`config.mk`:
```
export PLATFORM = ihp-sg13g2
export DESIGN_NAME = synthesis_pe
export DESIGN_NICKNAME = d
export VERILOG_FILES = /design/src/rtl/synthesis_pe.sv
export SDC_FILE = /design/constraint.sdc
export NUM_CORES = 1
export LEC_CHECK = 0
export BUFFER_PORTS_ARGS = -buffer_cell sg13g2_buf_1
export CAP_MARGIN = 20
export CORE_ASPECT_RATIO = 0.6
export CORE_MARGIN = 20
export CORE_UTILIZATION = 60
export DETAILED_ROUTE_END_ITERATION = 8
export GPL_ROUTABILITY_DRIVEN = 0
export PLACE_DENSITY = 0.81
export SETUP_SLACK_MARGIN = 0.4
export SLEW_MARGIN = 20
export SYNTH_ARGS = -nofsm -noshare
export SYNTH_HDL_FRONTEND = slang
export SYNTH_SLANG_ARGS = --single-unit
```
`constraint.sdc`:
```
create_clock -name i_clk -period 5 [get_ports i_clk]
set_input_delay 1 -clock i_clk [delete_from_list [all_inputs] [get_ports i_clk]]
set_output_delay 1 -clock i_clk [all_outputs]
set_load 0.01 [all_outputs]
```
`src/rtl/synthesis_pe.sv`:
```
// synthesis_pe: FP16 multiply-accumulate cell for an output-stationary systolic array.
// Optional build macro PE_ZERO_GATING_EN skips operand pairs that are zero or below the exponent threshold.
module synthesis_pe #(
   parameter int IA_W = 16,
   parameter int IB_W = 16,
   parameter int OC_W = 16,
   parameter int TH_W = 2
) (
   input  logic            i_clk,
   input  logic            i_rstn,
   input  logic [IA_W-1:0] i_a,
   input  logic [IB_W-1:0] i_b,
   input  logic [OC_W-1:0] i_c,
   input  logic            i_reg_clear,
   input  logic            i_cell_en,
   input  logic            i_cell_sc_en,
   input  logic            i_pipeline_en,
   input  logic            i_cswitch,
   input  logic            i_cscan_en,
   input  logic [TH_W-1:0] i_thres,
   output logic            o_cswitch,
   output logic            o_cell_en,
   output logic [IA_W-1:0] o_a,
   output logic [IB_W-1:0] o_b,
   output logic [OC_W-1:0] o_c
);

   localparam logic [15:0] QNAN = 16'h7E00;

   // Round-to-nearest-even on an 11-bit significand, then saturate to inf or flush to signed zero.
   function automatic logic [15:0] fp16_round(input logic s, input int e_in, input logic [10:0] m_in,
                                              input logic g, input logic st);
      logic [11:0] m;
      int          e;
      logic [15:0] r;
      m = {1'b0, m_in};
      e = e_in;
      if (g && (st || m_in[0])) m = m + 12'd1;
      if (m[11]) begin
         m = m >> 1;
         e = e + 1;
      end
      if (e >= 31)     r = {s, 5'h1F, 10'h000};
      else if (e <= 0) r = {s, 15'h0000};
      else             r = {s, e[4:0], m[9:0]};
      return r;
   endfunction

   function automatic logic [15:0] fp16_mul(input logic [15:0] x, input logic [15:0] y);
      logic        s;
      logic [4:0]  ex, ey;
      logic [9:0]  mx, my;
      logic [21:0] p;
      logic [10:0] m;
      logic        g, st;
      int          e;
      logic [15:0] r;
      s  = x[15] ^ y[15];
      ex = x[14:10];
      ey = y[14:10];
      mx = x[9:0];
      my = y[9:0];
      if ((ex == 5'h1F && mx != 10'd0) || (ey == 5'h1F && my != 10'd0)) begin
         r = QNAN;
      end else if (ex == 5'h1F || ey == 5'h1F) begin
         r = (ex == 5'd0 || ey == 5'd0) ? QNAN : {s, 5'h1F, 10'h000};
      end else if (ex == 5'd0 || ey == 5'd0) begin
         r = {s, 15'h0000};
      end else begin
         p = 22'({1'b1, mx}) * 22'({1'b1, my});
         e = int'(ex) + int'(ey) - 15;
         if (p[21]) begin
            m  = p[21:11];
            g  = p[10];
            st = |p[9:0];
            e  = e + 1;
         end else begin
            m  = p[20:10];
            g  = p[9];
            st = |p[8:0];
         end
         r = fp16_round(s, e, m, g, st);
      end
      return r;
   endfunction

   // A zero addend returns the other operand untouched, so a zero product never disturbs acc.
   function automatic logic [15:0] fp16_add(input logic [15:0] x, input logic [15:0] y);
      logic [15:0] big, sml, r;
      logic [13:0] bx, by, sh, mask, r14;
      logic [14:0] r15;
      int          e, d;
      r = x;
      if ((x[14:10] == 5'h1F && x[9:0] != 10'd0) || (y[14:10] == 5'h1F && y[9:0] != 10'd0)) begin
         r = QNAN;
      end else if (x[14:10] == 5'h1F && y[14:10] == 5'h1F) begin
         r = (x[15] != y[15]) ? QNAN : x;
      end else if (x[14:10] == 5'h1F) begin
         r = x;
      end else if (y[14:10] == 5'h1F) begin
         r = y;
      end else if (y[14:10] == 5'd0) begin
         r = x;
      end else if (x[14:10] == 5'd0) begin
         r = y;
      end else begin
         if (x[14:0] >= y[14:0]) begin
            big = x;
            sml = y;
         end else begin
            big = y;
            sml = x;
         end
         e  = int'(big[14:10]);
         d  = int'(big[14:10]) - int'(sml[14:10]);
         bx = {1'b1, big[9:0], 3'b000};
         by = {1'b1, sml[9:0], 3'b000};
         if (d >= 14) begin
            sh = 14'd1;
         end else begin
            mask  = (14'd1 << d) - 14'd1;
            sh    = by >> d;
            sh[0] = sh[0] | (|(by & mask));
         end
         if (big[15] == sml[15]) r15 = {1'b0, bx} + {1'b0, sh};
         else                    r15 = {1'b0, bx} - {1'b0, sh};
         if (r15 == 15'd0) begin
            r = 16'h0000;
         end else begin
            if (r15[14]) begin
               r14    = r15[14:1];
               r14[0] = r14[0] | r15[0];
               e      = e + 1;
            end else begin
               r14 = r15[13:0];
            end
            for (int i = 0; i < 13; i++) begin
               if (!r14[13]) begin
                  r14 = r14 << 1;
                  e   = e - 1;
               end
            end
            r = fp16_round(big[15], e, r14[13:3], r14[2], |r14[1:0]);
         end
      end
      return r;
   endfunction

   logic [IA_W-1:0] a_p1_q, a_p1_d;
   logic [IB_W-1:0] b_p1_q, b_p1_d;
   logic            cell_en_p1_q, cell_en_p1_d;
   logic            cswitch_p1_q, cswitch_p1_d;
   logic [OC_W-1:0] prod_p2_q, prod_p2_d;
   logic            vld_p2_q, vld_p2_d;
   logic [OC_W-1:0] acc_q, acc_d;
   logic [OC_W-1:0] scan_q, scan_d;
   logic [OC_W-1:0] acc_next;
   logic            cs_fire;
   logic            gated;

`ifdef PE_ZERO_GATING_EN
   function automatic logic fp16_gate(input logic [15:0] v, input logic [TH_W-1:0] th);
      return (v[14:10] == 5'd0) || (v[14:10] < 5'(th));
   endfunction

   assign gated = fp16_gate(a_p1_q, i_thres) | fp16_gate(b_p1_q, i_thres);
`else
   logic unused_thres;
   assign gated        = 1'b0;
   assign unused_thres = ^i_thres;
`endif

   assign cs_fire  = i_cswitch & i_pipeline_en;
   assign acc_next = vld_p2_q ? fp16_add(acc_q, prod_p2_q) : acc_q;

   always_comb begin
      a_p1_d       = a_p1_q;
      b_p1_d       = b_p1_q;
      cell_en_p1_d = cell_en_p1_q;
      cswitch_p1_d = cswitch_p1_q;
      prod_p2_d    = prod_p2_q;
      vld_p2_d     = vld_p2_q;
      acc_d        = acc_q;
      scan_d       = scan_q;
      if (i_pipeline_en) begin
         a_p1_d       = i_a;
         b_p1_d       = i_b;
         cell_en_p1_d = i_cell_en;
         cswitch_p1_d = i_cswitch;
         if (!gated) prod_p2_d = fp16_mul(a_p1_q, b_p1_q);
         vld_p2_d = cell_en_p1_q & ~gated;
         acc_d    = acc_next;
      end
      // Products still in flight after a switch land in the freshly loaded context.
      if (cs_fire) acc_d = i_cell_sc_en ? scan_q : '0;
      if (i_reg_clear) begin
         acc_d    = '0;
         vld_p2_d = 1'b0;
      end
      if (cs_fire)         scan_d = acc_next;
      else if (i_cscan_en) scan_d = i_c;
   end

   // Stage boundary: operand forwarding (p1), product (p2), accumulator and scan chain.
   always_ff @(posedge i_clk or negedge i_rstn) begin
      if (!i_rstn) begin
         a_p1_q       <= '0;
         b_p1_q       <= '0;
         cell_en_p1_q <= 1'b0;
         cswitch_p1_q <= 1'b0;
         prod_p2_q    <= '0;
         vld_p2_q     <= 1'b0;
         acc_q        <= '0;
         scan_q       <= '0;
      end else begin
         a_p1_q       <= a_p1_d;
         b_p1_q       <= b_p1_d;
         cell_en_p1_q <= cell_en_p1_d;
         cswitch_p1_q <= cswitch_p1_d;
         prod_p2_q    <= prod_p2_d;
         vld_p2_q     <= vld_p2_d;
         acc_q        <= acc_d;
         scan_q       <= scan_d;
      end
   end

   assign o_a       = a_p1_q;
   assign o_b       = b_p1_q;
   assign o_cell_en = cell_en_p1_q;
   assign o_cswitch = cswitch_p1_q;
   assign o_c       = scan_q;

endmodule

```
# Yosys cells after proc, flatten, opt, wreduce, memory -nomap -nowiden
# Cells that the tools add are included.
totals:
  regBits: 83
  latchBits: 0
  ramBits: 0
  rom_bits: 0
  out_inout_bits: 50
  elab_cells: 407
  mem_count: 0
op_classes:
  add_sub_neg: 25
  mul: 1
  div: 0
  order_cmp: 6
  eq_ne: 6
  shift: 2
  n_mux: 325
  n_bitwise: 5
  reduce_logical: 29
ops:
  columns: ["cell", "count"]
  rows:
  - ["32-bit two-way mux", 129]
  - ["14-bit two-way mux", 119]
  - ["16-bit two-way mux", 32]
  - ["32-bit by 2-bit subtractor with 32-bit output, second input constant", 13]
  - ["15-bit two-way mux", 12]
  - ["12-bit two-way mux", 13]
  - ["32-bit by 2-bit adder with 32-bit output, second input constant", 2]
  - ["32-bit by 6-bit greater-or-equal comparator with 1-bit output, second input constant", 2]
  - ["32-bit by 1-bit less-or-equal comparator with 1-bit output, second input constant", 2]
  - ["11-bit two-way mux", 5]
  - ["10-bit nonzero test", 4]
  - ["1-bit by 32-bit left shift with 14-bit output, first input constant", 1]
  - ["14-bit by 32-bit right shift with 14-bit output", 1]
  - ["11-bit by 1-bit adder with 12-bit output, second input constant", 2]
  - ["11-bit by 11-bit multiplier with 22-bit output", 1]
  - ["5-bit equality test, second input constant", 4]
  - ["5-bit logical NOT", 4]
  - ["10-bit two-way mux", 2]
  - ["14-bit by 14-bit adder with 15-bit output", 1]
  - ["15-bit greater-or-equal comparator", 1]
  - ["15-bit logical NOT", 1]
  - ["14-bit by 14-bit subtractor with 15-bit output", 1]
  - ["14-bit bitwise AND", 1]
  - ["14-bit OR reduction", 1]
  - ["21 further kinds", 45]

# Logic depth before layout (Yosys ltp)
# Gate-level depths: netlist of run 1.
depth:
  ltp_word: 177
  ltp_mapped: 51
  mapped_depth_nobuf: 32

# Worst setup path after synthesis of run 1
# OpenSTA, ideal clock, no wires.
synth_path:
  kind: "reg-to-reg"
  from: "register prod_p2_q[11]"
  to: "register scan_q[6] (netlist: o_c[6])"
  setup_ns: 0.124
  arrival_ns: 5.216
  path_slack_ns: -0.340
  path_stages_with_launch: 47
  path_buffers: 14
  synth_period_minus_slack_ns: 5.340
  path_cell_list: "dfrbpq_1 nand2b_1 buf_4 a221oi_1 a21o_1 buf_4 nor2_1 buf_4 o21ai_1 buf_4 mux2_1 a221oi_1 buf_2 nand2b_1 buf_2 nand3_1 a221oi_1 o21ai_1 [... 11 more ...] mux2_1 buf_8 o21ai_1 xnor2_1 and2_1 buf_8 a21oi_2 or3_1 buf_2 xnor2_1 and3_1 a221oi_1 and4_1 buf_8 nor2b_2 nand2b_1 a221oi_1 a21oi_2"
synth_between:
  elab_chain_len: 175
  word_cells_on_any_way: 320
  classes_between: "20 x add/sub; 4 x order compare; 2 x eq/ne; 2 x shift; 280 x mux; 3 x bitwise; 9 x reduce/logical"
synth_lines:
  columns: ["element", "line", "rtl"]
  rows:
  - ["from (decl)", "153", "logic [OC_W-1:0] prod_p2_q, prod_p2_d;"]
  - ["from (signal assigned)", "220", "prod_p2_q <= prod_p2_d;"]
  - ["15-bit greater-or-equal comparator", "107", "if (x[14:0] >= y[14:0]) begin"]
  - ["16-bit two-way mux", "107", null]
  - ["16-bit two-way mux", "104", "end else if (x[14:10] == 5'd0) begin"]
  - ["16-bit two-way mux", "102", "end else if (y[14:10] == 5'd0) begin"]
  - ["16-bit two-way mux", "100", "end else if (y[14:10] == 5'h1F) begin"]
  - ["16-bit two-way mux", "98", "end else if (x[14:10] == 5'h1F) begin"]
  - ["16-bit two-way mux", "96", "end else if (x[14:10] == 5'h1F && y[14:10] == 5'h1F) begin"]
  - ["16-bit two-way mux", "94", "if ((x[14:10] == 5'h1F && x[9:0] != 10'd0) || (y[14:10] == 5'h1F && y[9:0] != 10'd0)) begin"]
  - ["[... 159 more ...]", null, null]
  - ["16-bit two-way mux", "104", null]
  - ["16-bit two-way mux", "102", null]
  - ["16-bit two-way mux", "100", null]
  - ["16-bit two-way mux", "98", null]
  - ["16-bit two-way mux", "96", null]
  - ["16-bit two-way mux *", "94", null]
  - ["16-bit two-way mux *", "174", "assign acc_next = vld_p2_q ? fp16_add(acc_q, prod_p2_q) : acc_q;"]
  - ["16-bit two-way mux *", "200", "if (cs_fire) scan_d = acc_next;"]
  - ["to (signal assigned)", "223", "scan_q <= scan_d;"]
  - ["to (decl)", "156", "logic [OC_W-1:0] scan_q, scan_d;"]
# Mark *: on every way between the ends. The rest lies on a longest branch, timed or not. The select of a mux whose other input is x is not followed.
# A chain may end at the register's enable or synchronous reset.

# Worst setup path after layout of run 1
layout_path:
  from: "register prod_p2_q[5]"
  to: "register scan_q[3] (netlist: o_c[3])"
# Same word-level chain as after synthesis.

==> metrics.txt, run 1 <==
status finished with violations; failing checks DRC, fanout limit, setup timing; routed len/inst 35.9 µm; first-pass GRT wire length 184 mm; io pins 108; CP max stage cell and4_2; leading post-synthesis cells by cell area dfrbpq_1, o21ai_1, xnor2_1, nand2_1, a21oi_1; CP max FO 8; CP Data Required Time 5.12 ns; pre-CTS setup slack -0.946 ns; yosys warns 1; H-tree levels 4; Detail Placement HPWL 81.0 mm; synth unique cells 39; vias per cell 8.09; power per standard cell area 346 nW/µm²; nature of the critical path startpoint register; max_cap viols 0; Worst setup EP type register; slowest stage delay, CP 0.30 ns; Hold Path Class reg -> reg; maximum clock rate 148 MHz; slew at the pin closest to its max-slew limit 0.695 ns; RSZ-0062 raised after global routing yes; clock latency at the later pin of the worst-skew pair 0.28 ns; largest net degree at the start of global routing 17; diodes inserted 0; fin. max-slew vios 0; effective utilization at floorplan 0.617; final setup margin -1.75 ns; Mapped Avg Cell Area 11.0 µm²; Die W 344 µm; Post-Syn Area 33200 µm²; sequential area share after synthesis 0.122; DR DRC count 17; GRT Util Overall 0.202; root buf cell buf_16; Period minus WS final 6.75 ns; setup tns final -64.73 ns; initial antenna violation count 0; drt pass-1 iters 9; Via Count 32500; Slew HR 0.723; Area Growth Syn to Fin 27.0%; Tap Count 0; Rows 47; CP Class reg -> reg; Final Cycle Share 1.35; grt ovf 0; Layout Nets 4061; Post-Syn Nets 3082; Post-CTS Hold Buffers 0; final antenna-violating net count 0; clock transition at the registers of the reported paths 0.03 ns; Leak Pwr 1.12 µW; Hold Vio Cnt, Final 0; commonest non-fill, non-tap cells in the layout buf_1, o21ai_1, nand2_1, nor2_1, xnor2_1; Worst Path Arrival 6.88 ns; share of layout cells above drive strength 1 0.113; die area 76400 µm²; Peak VDD IR 14.7 mV; flops & latches, synth 83; max-fanout violation count 1; vias in the first global route 26500; CTS tree built; cell taking the most area after synthesis dfrbpq_1; final wirelength 144 mm; Core Util, Final 0.783; setup violators final 47; Synth Instances 3024; most used cell, CP buf_2; commonest non-fill, non-tap cell in the layout buf_1; IO Port Bufs 105; TritonCTS Sinks 83; chip height 222 µm; DRT iter0 DRCs 5637; CTS Buffer Depth 2; clock skew 0.0378 ns; core box area 53900 µm²; TritonCTS Buffers 17; area share of the largest cell type after synthesis 0.122
## layout make-up
class | count | area, µm²
Inverter | 99 | 557
Timing Repair Buffer | 1355 | 10900
Fill cell | 1927 | 11700
Clock buffer | 17 | 771
Multi-Input combinational cell | 2447 | 25800
Sequential cell | 83 | 4110
Clock inverter | 13 | 70.8
## worst max-delay path, delay by kind of cell, from the launching register on
family | cells | cell delay [ns]
and+or+nand+nor | 13 | 1.81
xor gates and xnor gates | 3 | 0.74
DFF | 1 | 0.23
AOI/OAI and AO/OA | 12 | 1.48
muxes | 2 | 0.49
buffers and inverters | 16 | 1.80
## state kept, by name, summed over array words and instances (netlist names)
register / cells
o_cswitch: 1
acc_q: 16
o_c: 16
o_a: 16
vld_p2_q: 1
o_cell_en: 1
o_b: 16
prod_p2_q: 16
## worst paths after layout
| kind | start | to | slack (ns) | cells past startpoint |
|---|---|---|---|---|
| worst max-delay path | prod_p2_q[5] | o_c[3] | -1.75 | 46 |
| worst min-delay path | o_cswitch | o_cswitch | 0.30 | 2 |
| worst max register to register | prod_p2_q[5] | o_c[3] | -1.75 | 46 |
| worst min register to register | o_cswitch | o_cswitch | 0.30 | 2 |
| max in group asynchronous | i_rstn | acc_q[3] | 2.55 | 6 |
| min in group asynchronous | i_rstn | o_c[0] | 1.00 | 1 |
## logic make-up after synthesis
logic type | after synthesis | share of synthesized area
AND/OR/NAND/NOR | 1275 | 0.333
AO/OA/AOI/OAI | 827 | 0.255
buffers and inverters | 494 | 0.124
XOR/XNOR | 255 | 0.111
multiplexers | 90 | 0.0545
flip-flops | 83 | 0.122
## synth_stat cells
cell      number
nand3_1      101
nand2_1      351
a21oi_1      223
nand2_2        1
xor2_1        63
xnor2_1      192
dfrbpq_1      83
buf_4         37
o21ai_1      344
buf_1        250
nor2_2         3
and4_1        15
a21o_1        76
nor3_1        71
or4_1          8
inv_2          3
nor4_2         3
buf_8         16
nand2b_1      95
inv_1         96
mux2_1        81
and3_1        31
nor4_1        36
and3_2         1
nor3_2         4
a22oi_1       83
a21oi_2        8
nor2_1       278
or3_1         20
nand3b_1      26
nand4_1       47
mux4_1         9
a221oi_1      93
and2_1        91
nor2b_2        2
nor2b_1       46
or2_1         44
buf_2         92
nand2b_2       1
## power breakdown
part           switching (µW)  internal, µW
clock network             289           500
registers                 110          1050
logic                    7740          4930
## through the flow
| stage | hold WS (ns) | cell area, µm² | std cells | total power [µW] |
|---|---|---|---|---|
| 2_1_floorplan | 0.294 | 33300 | 3024 | 7680 |
| 3_5_place_dp | 0.295 | 37000 | 3593 | 10400 |
| 5_1_grt | 0.338 | 42200 | 4014 | 15000 |
| 3_3_place_gp | 0.279 | 37000 | 3592 | 9940 |
| 6_report | 0.301 | 42200 | 4014 | 14600 |
| 4_1_cts | 0.297 | 41000 | 3904 | 12300 |
## what timing repair did
item,CTS,global route
pin swaps,232,166
endpoints found under the setup margin,47,47
gates resized for setup,234,104
setup buffers,281,110
## routing by layer
| metal | track usage | vias up | wire (µm) |
|---|---|---|---|
| Metal5 | 0.0112 | - | 7740 |
| Metal4 | 0.0516 | 1224 | 35500 |
| Metal3 | 0.316 | 5253 | 54500 |
| Metal1 | - | 12400 | - |
| Metal2 | 0.448 | 13600 | 46400 |
No activity file was read; power rests on OpenSTA's default activity.
==> inputs of run 2 (changes only) <==
Settings changed: CTS_CLUSTER_DIAMETER set to 120, MAX_ROUTING_LAYER set to Metal4.
==> metrics.txt, run 2 (synthesis results as in run 1) <==
status finished with violations; failing checks DRC, fanout limit, setup timing; delay-heaviest family, CP simple AND/OR/NAND/NOR gates; drt pass-1 iters 9; Worst setup EP type register; largest net degree at the start of global routing 17; Via Count 32200; final setup margin -1.99 ns; post-route insts no fill 4007; CP Data Required Time 5.05 ns; CP max FO 8; initial antenna violation count 0; slew at the pin closest to its max-slew limit 0.685 ns; diodes inserted 0; Die W 344 µm; worst path buffer plus inverter count 17; CP max stage cell nor3_1; CTS tree built; chip height 222 µm; root buf cell buf_16; first-pass GRT wire length 186 mm; clock skew 0.0420 ns; Leak Pwr 1.13 µW; clock transition at the registers of the reported paths 0.03 ns; grt ovf 0; DP Area 37000 µm²; maximum clock rate 143 MHz; core box area 53900 µm²; most used cell, CP buf_2; Critical R2R Capture acc_q[11]; final wirelength 143 mm; Max Used Layer Metal4; commonest non-fill, non-tap cell in the layout buf_1; Detail Placement HPWL 81.0 mm; Final Cycle Share 1.40; DRT iter0 DRCs 6723; worst r2r src acc_q[10]; final antenna-violating net count 0; Metal3 WL 61.4 mm; CTS Buffer Depth 2; commonest non-fill, non-tap cells in the layout buf_1, o21ai_1, nand2_1, nor2_1, xnor2_1; io pins 108; power per standard cell area 350 nW/µm²; die area 76400 µm²; Placed Instances 3593; pre-CTS setup slack -0.946 ns; clock latency at the later pin of the worst-skew pair 0.27 ns; TritonCTS Sinks 83; Metal4 WL 35.6 mm; Layout Nets 4054; max_cap viols 0; share of layout cells above drive strength 1 0.115; effective utilization at floorplan 0.617; Peak VDD IR 12.8 mV; slowest stage delay, CP 0.49 ns; HP Start o_cswitch; Rows 47; GRT Util Overall 0.281; Tap Count 0; TritonCTS Buffers 17; fin. max-slew vios 0; IO Port Bufs 105; Hold Vio Cnt, Final 0; area of the multi-input gates 25800 µm²; WHS Endpoint o_cswitch; Area Growth Syn to Fin 26.9%; Slew HR 0.727; H-tree levels 4; Min-Delay Path Depth 2; reg-to-reg slack, setup -1.99 ns; sequential cell area 4110 µm²; max-fanout violation count 1; RSZ-0062 raised after global routing yes; nature of the critical path startpoint register; Reg2Reg Depth 46; vias per cell 8.05; Finished Cell Area 42200 µm²; vias in the first global route 26600; WL Metal2 46.4 mm; routed len/inst 35.8 µm; setup violators final 47; number of fill cells 1890; Period minus WS final 6.99 ns; Hold Path Class reg -> reg; CP Class reg -> reg; Fin Hold WS 0.299 ns; DR DRC count 420; Worst Path Arrival 7.04 ns; worst setup path start acc_q[10]
## run 2: changes by cell type in the layout (fill, tap and decap cells not counted), sizes merged
cell  delta
buf      -7
## run 2: worst register-to-register path: cells and delay by family (launching register included)
family,cells,stage delay [ns]
AND/OR/NAND/NOR,14,2.45
XOR/XNOR,1,0.12
AO/OA/AOI/OAI,13,1.88
buffers and inverters,17,1.96
multiplexers,1,0.18
flip-flops,1,0.22
## run 2: how the worst max path moves through the flow
| stage | endpoint | slack, ns | cells after the start |
|---|---|---|---|
| after global routing | acc_q[11] | -1.99 | 45 |
| after global placement | o_c[6] | -0.57 | 38 |
| after detailed placement | o_c[6] | -0.95 | 38 |
| after floorplan | o_c[6] | -0.24 | 46 |
| after CTS | o_c[3] | -0.55 | 47 |
| final | acc_q[11] | -1.99 | 46 |
## run 2: metal layers
metal	track usage	vias up
Metal3	0.331	6169
Metal2	0.458	13700
Metal1	-	12400
Metal4	0.0416	0
Metal5	-	-
## run 2: where the power goes
| group | internal, µW | switching (µW) | total (µW) |
|---|---|---|---|
| Clock | 501 | 293 | 795 |
| Sequential | 1050 | 116 | 1160 |
| Combinational | 4930 | 7870 | 12800 |
| Total | 6480 | 8280 | 14800 |
## run 2: layout make-up
class                   count  area share
clock inverters            13     0.00168
flip-flops and latches     83      0.0974
clock buffers              17      0.0183
repair buffers           1348       0.258
inverters                  99      0.0132
multi-input cells        2447       0.611
## run 2: stage by stage
| stage | setup TNS, ns | utilization | power [µW] |
|---|---|---|---|
| final | -74.21 | 0.783 | 14800 |
| after global placement | -15.57 | 0.687 | 9940 |
| after floorplan | -3.81 | - | 7680 |
| after detailed placement | -31.64 | 0.687 | 10400 |
| after CTS | -15.20 | 0.760 | 12300 |
| after global routing | -76.07 | 0.783 | 15000 |
## run 2: repair_timing
action                     4_1_cts  5_1_grt
hold endpoints to repair         0        0
pin swaps                      232      146
setup buffers                  281      103
setup endpoints to repair       47       47
resized for setup              234      104
hold buffers                     0        0
==> inputs of run 3 (changes only) <==
Settings changed: RECOVER_POWER set to 100.
==> metrics.txt, run 3 (synthesis results as in run 1) <==
grt ovf 0; Slew HR 0.723; Hold Path Class reg -> reg; CP Data Required Time 5.06 ns; delay-heaviest family, CP simple AND/OR/NAND/NOR gates; Final Cycle Share 1.40; CP max stage cell nor3_1; pre-CTS setup slack -0.946 ns; final antenna-violating net count 0; Area Growth Syn to Fin 26.8%; Detail Placement HPWL 81.0 mm; Die W 344 µm; Leak Pwr 1.13 µW; Post-CTS Hold Buffers 0; status finished with violations; max-fanout violation count 1; share of layout cells above drive strength 1 0.111; clock skew 0.0313 ns; routed len/inst 35.8 µm; Min-Delay Path Depth 2; chip height 222 µm; RSZ-0062 raised after global routing yes; TritonCTS Sinks 83; die area 76400 µm²; reg-to-reg slack, setup -1.98 ns; effective utilization at floorplan 0.617; TritonCTS Buffers 17; largest net degree at the start of global routing 17; drt pass-1 iters 9; Rows 47; worst path buffer plus inverter count 15; Reg2Reg Depth 45; Core Util, Final 0.782; maximum clock rate 143 MHz; most used cell, CP buf_1; first-pass GRT wire length 186 mm; DP Area 37000 µm²; nature of the critical path startpoint register; fin. max-slew vios 0; Worst Path Arrival 7.05 ns; HP Start o_cswitch; commonest non-fill, non-tap cells in the layout buf_1, o21ai_1, nand2_1, nor2_1, xnor2_1; slew at the pin closest to its max-slew limit 0.693 ns; final setup margin -1.98 ns; diodes inserted 0; number of fill cells 1899; DRT iter0 DRCs 6649; failing checks DRC, fanout limit, setup timing; DR DRC count 440; commonest non-fill, non-tap cell in the layout buf_1; CP Class reg -> reg; CP max FO 6; core box area 53900 µm²; root buf cell buf_16; clock transition at the registers of the reported paths 0.03 ns; WHS Endpoint o_cswitch; initial antenna violation count 0; setup violators final 47; final wirelength 143 mm; Critical R2R Capture acc_q[11]; IO Port Bufs 105; worst r2r src acc_q[10]; vias in the first global route 26600; Peak VDD IR 12.9 mV; io pins 108; GRT Util Overall 0.281; Layout Nets 4054; Finished Cell Area 42200 µm²; Via Count 32000; power per standard cell area 350 nW/µm²; Worst setup EP type register; slowest stage delay, CP 0.44 ns; CTS tree built; clock latency at the later pin of the worst-skew pair 0.27 ns; Fin Hold WS 0.301 ns; Tap Count 0; Hold Vio Cnt, Final 0; vias per cell 7.98; CTS Buffer Depth 2; H-tree levels 4; Period minus WS final 6.98 ns; max_cap viols 0
==> run 3: layout make-up <==
cell class / instances / area [µm²] / share of cell area
Clock buffer: 17 / 771 / 0.0183
Multi-Input combinational cell: 2447 / 25800 / 0.612
Sequential cell: 83 / 4100 / 0.0973
Clock inverter: 13 / 70.8 / 0.00168
Timing Repair Buffer: 1348 / 10900 / 0.258
Inverter: 99 / 557 / 0.0132
==> run 3: what timing repair did <==
action / in CTS / in global routing
resized for setup: 234 / 104
setup buffers: 281 / 103
pin swaps: 232 / 146
setup endpoints to repair: 47 / 47
==> run 3: power by group <==
part | internal (µW) | switching (µW)
clock network | 500 | 294
logic | 4930 | 7880
registers | 1050 | 115
total | 6480 | 8290
==> run 3: tightest hold or removal path, stage by stage, from the launching register on <==
cell	delay [ns]
dfrbpq_1	0.18
inv_1	0.04
o21ai_1	0.05
==> run 3: worst max path at each step <==
stage                     slack (ns)  depth (start not counted)         to          start
final                          -1.98                         45  acc_q[11]      acc_q[10]
after global routing           -1.99                         45  acc_q[11]      acc_q[10]
after CTS                      -0.55                         47     o_c[3]  prod_p2_q[11]
after detailed placement       -0.95                         38     o_c[6]  prod_p2_q[11]
after global placement         -0.57                         38     o_c[6]  prod_p2_q[11]
after floorplan                -0.24                         46     o_c[6]  prod_p2_q[11]
==> run 3: routing by layer <==
metal | GRT usage | vias to the layer above | routed length, µm | share of wire
Metal5 | - | - | 0 | 0
Metal4 | 0.0416 | 0 | 35400 | 0.25
Metal3 | 0.331 | 6020 | 61500 | 0.43
Metal2 | 0.458 | 13600 | 46500 | 0.32
Metal1 | - | 12400 | - | -
==> run 3: through the flow <==
stage,total power [µW],std cells,TNS [ns]
finish,14800,4007,-76.45
global route,15000,4007,-77.68
CTS,12300,3904,-15.20
detailed placement,10400,3593,-31.64
global placement,9940,3592,-15.57
floorplan,7680,3024,-3.81
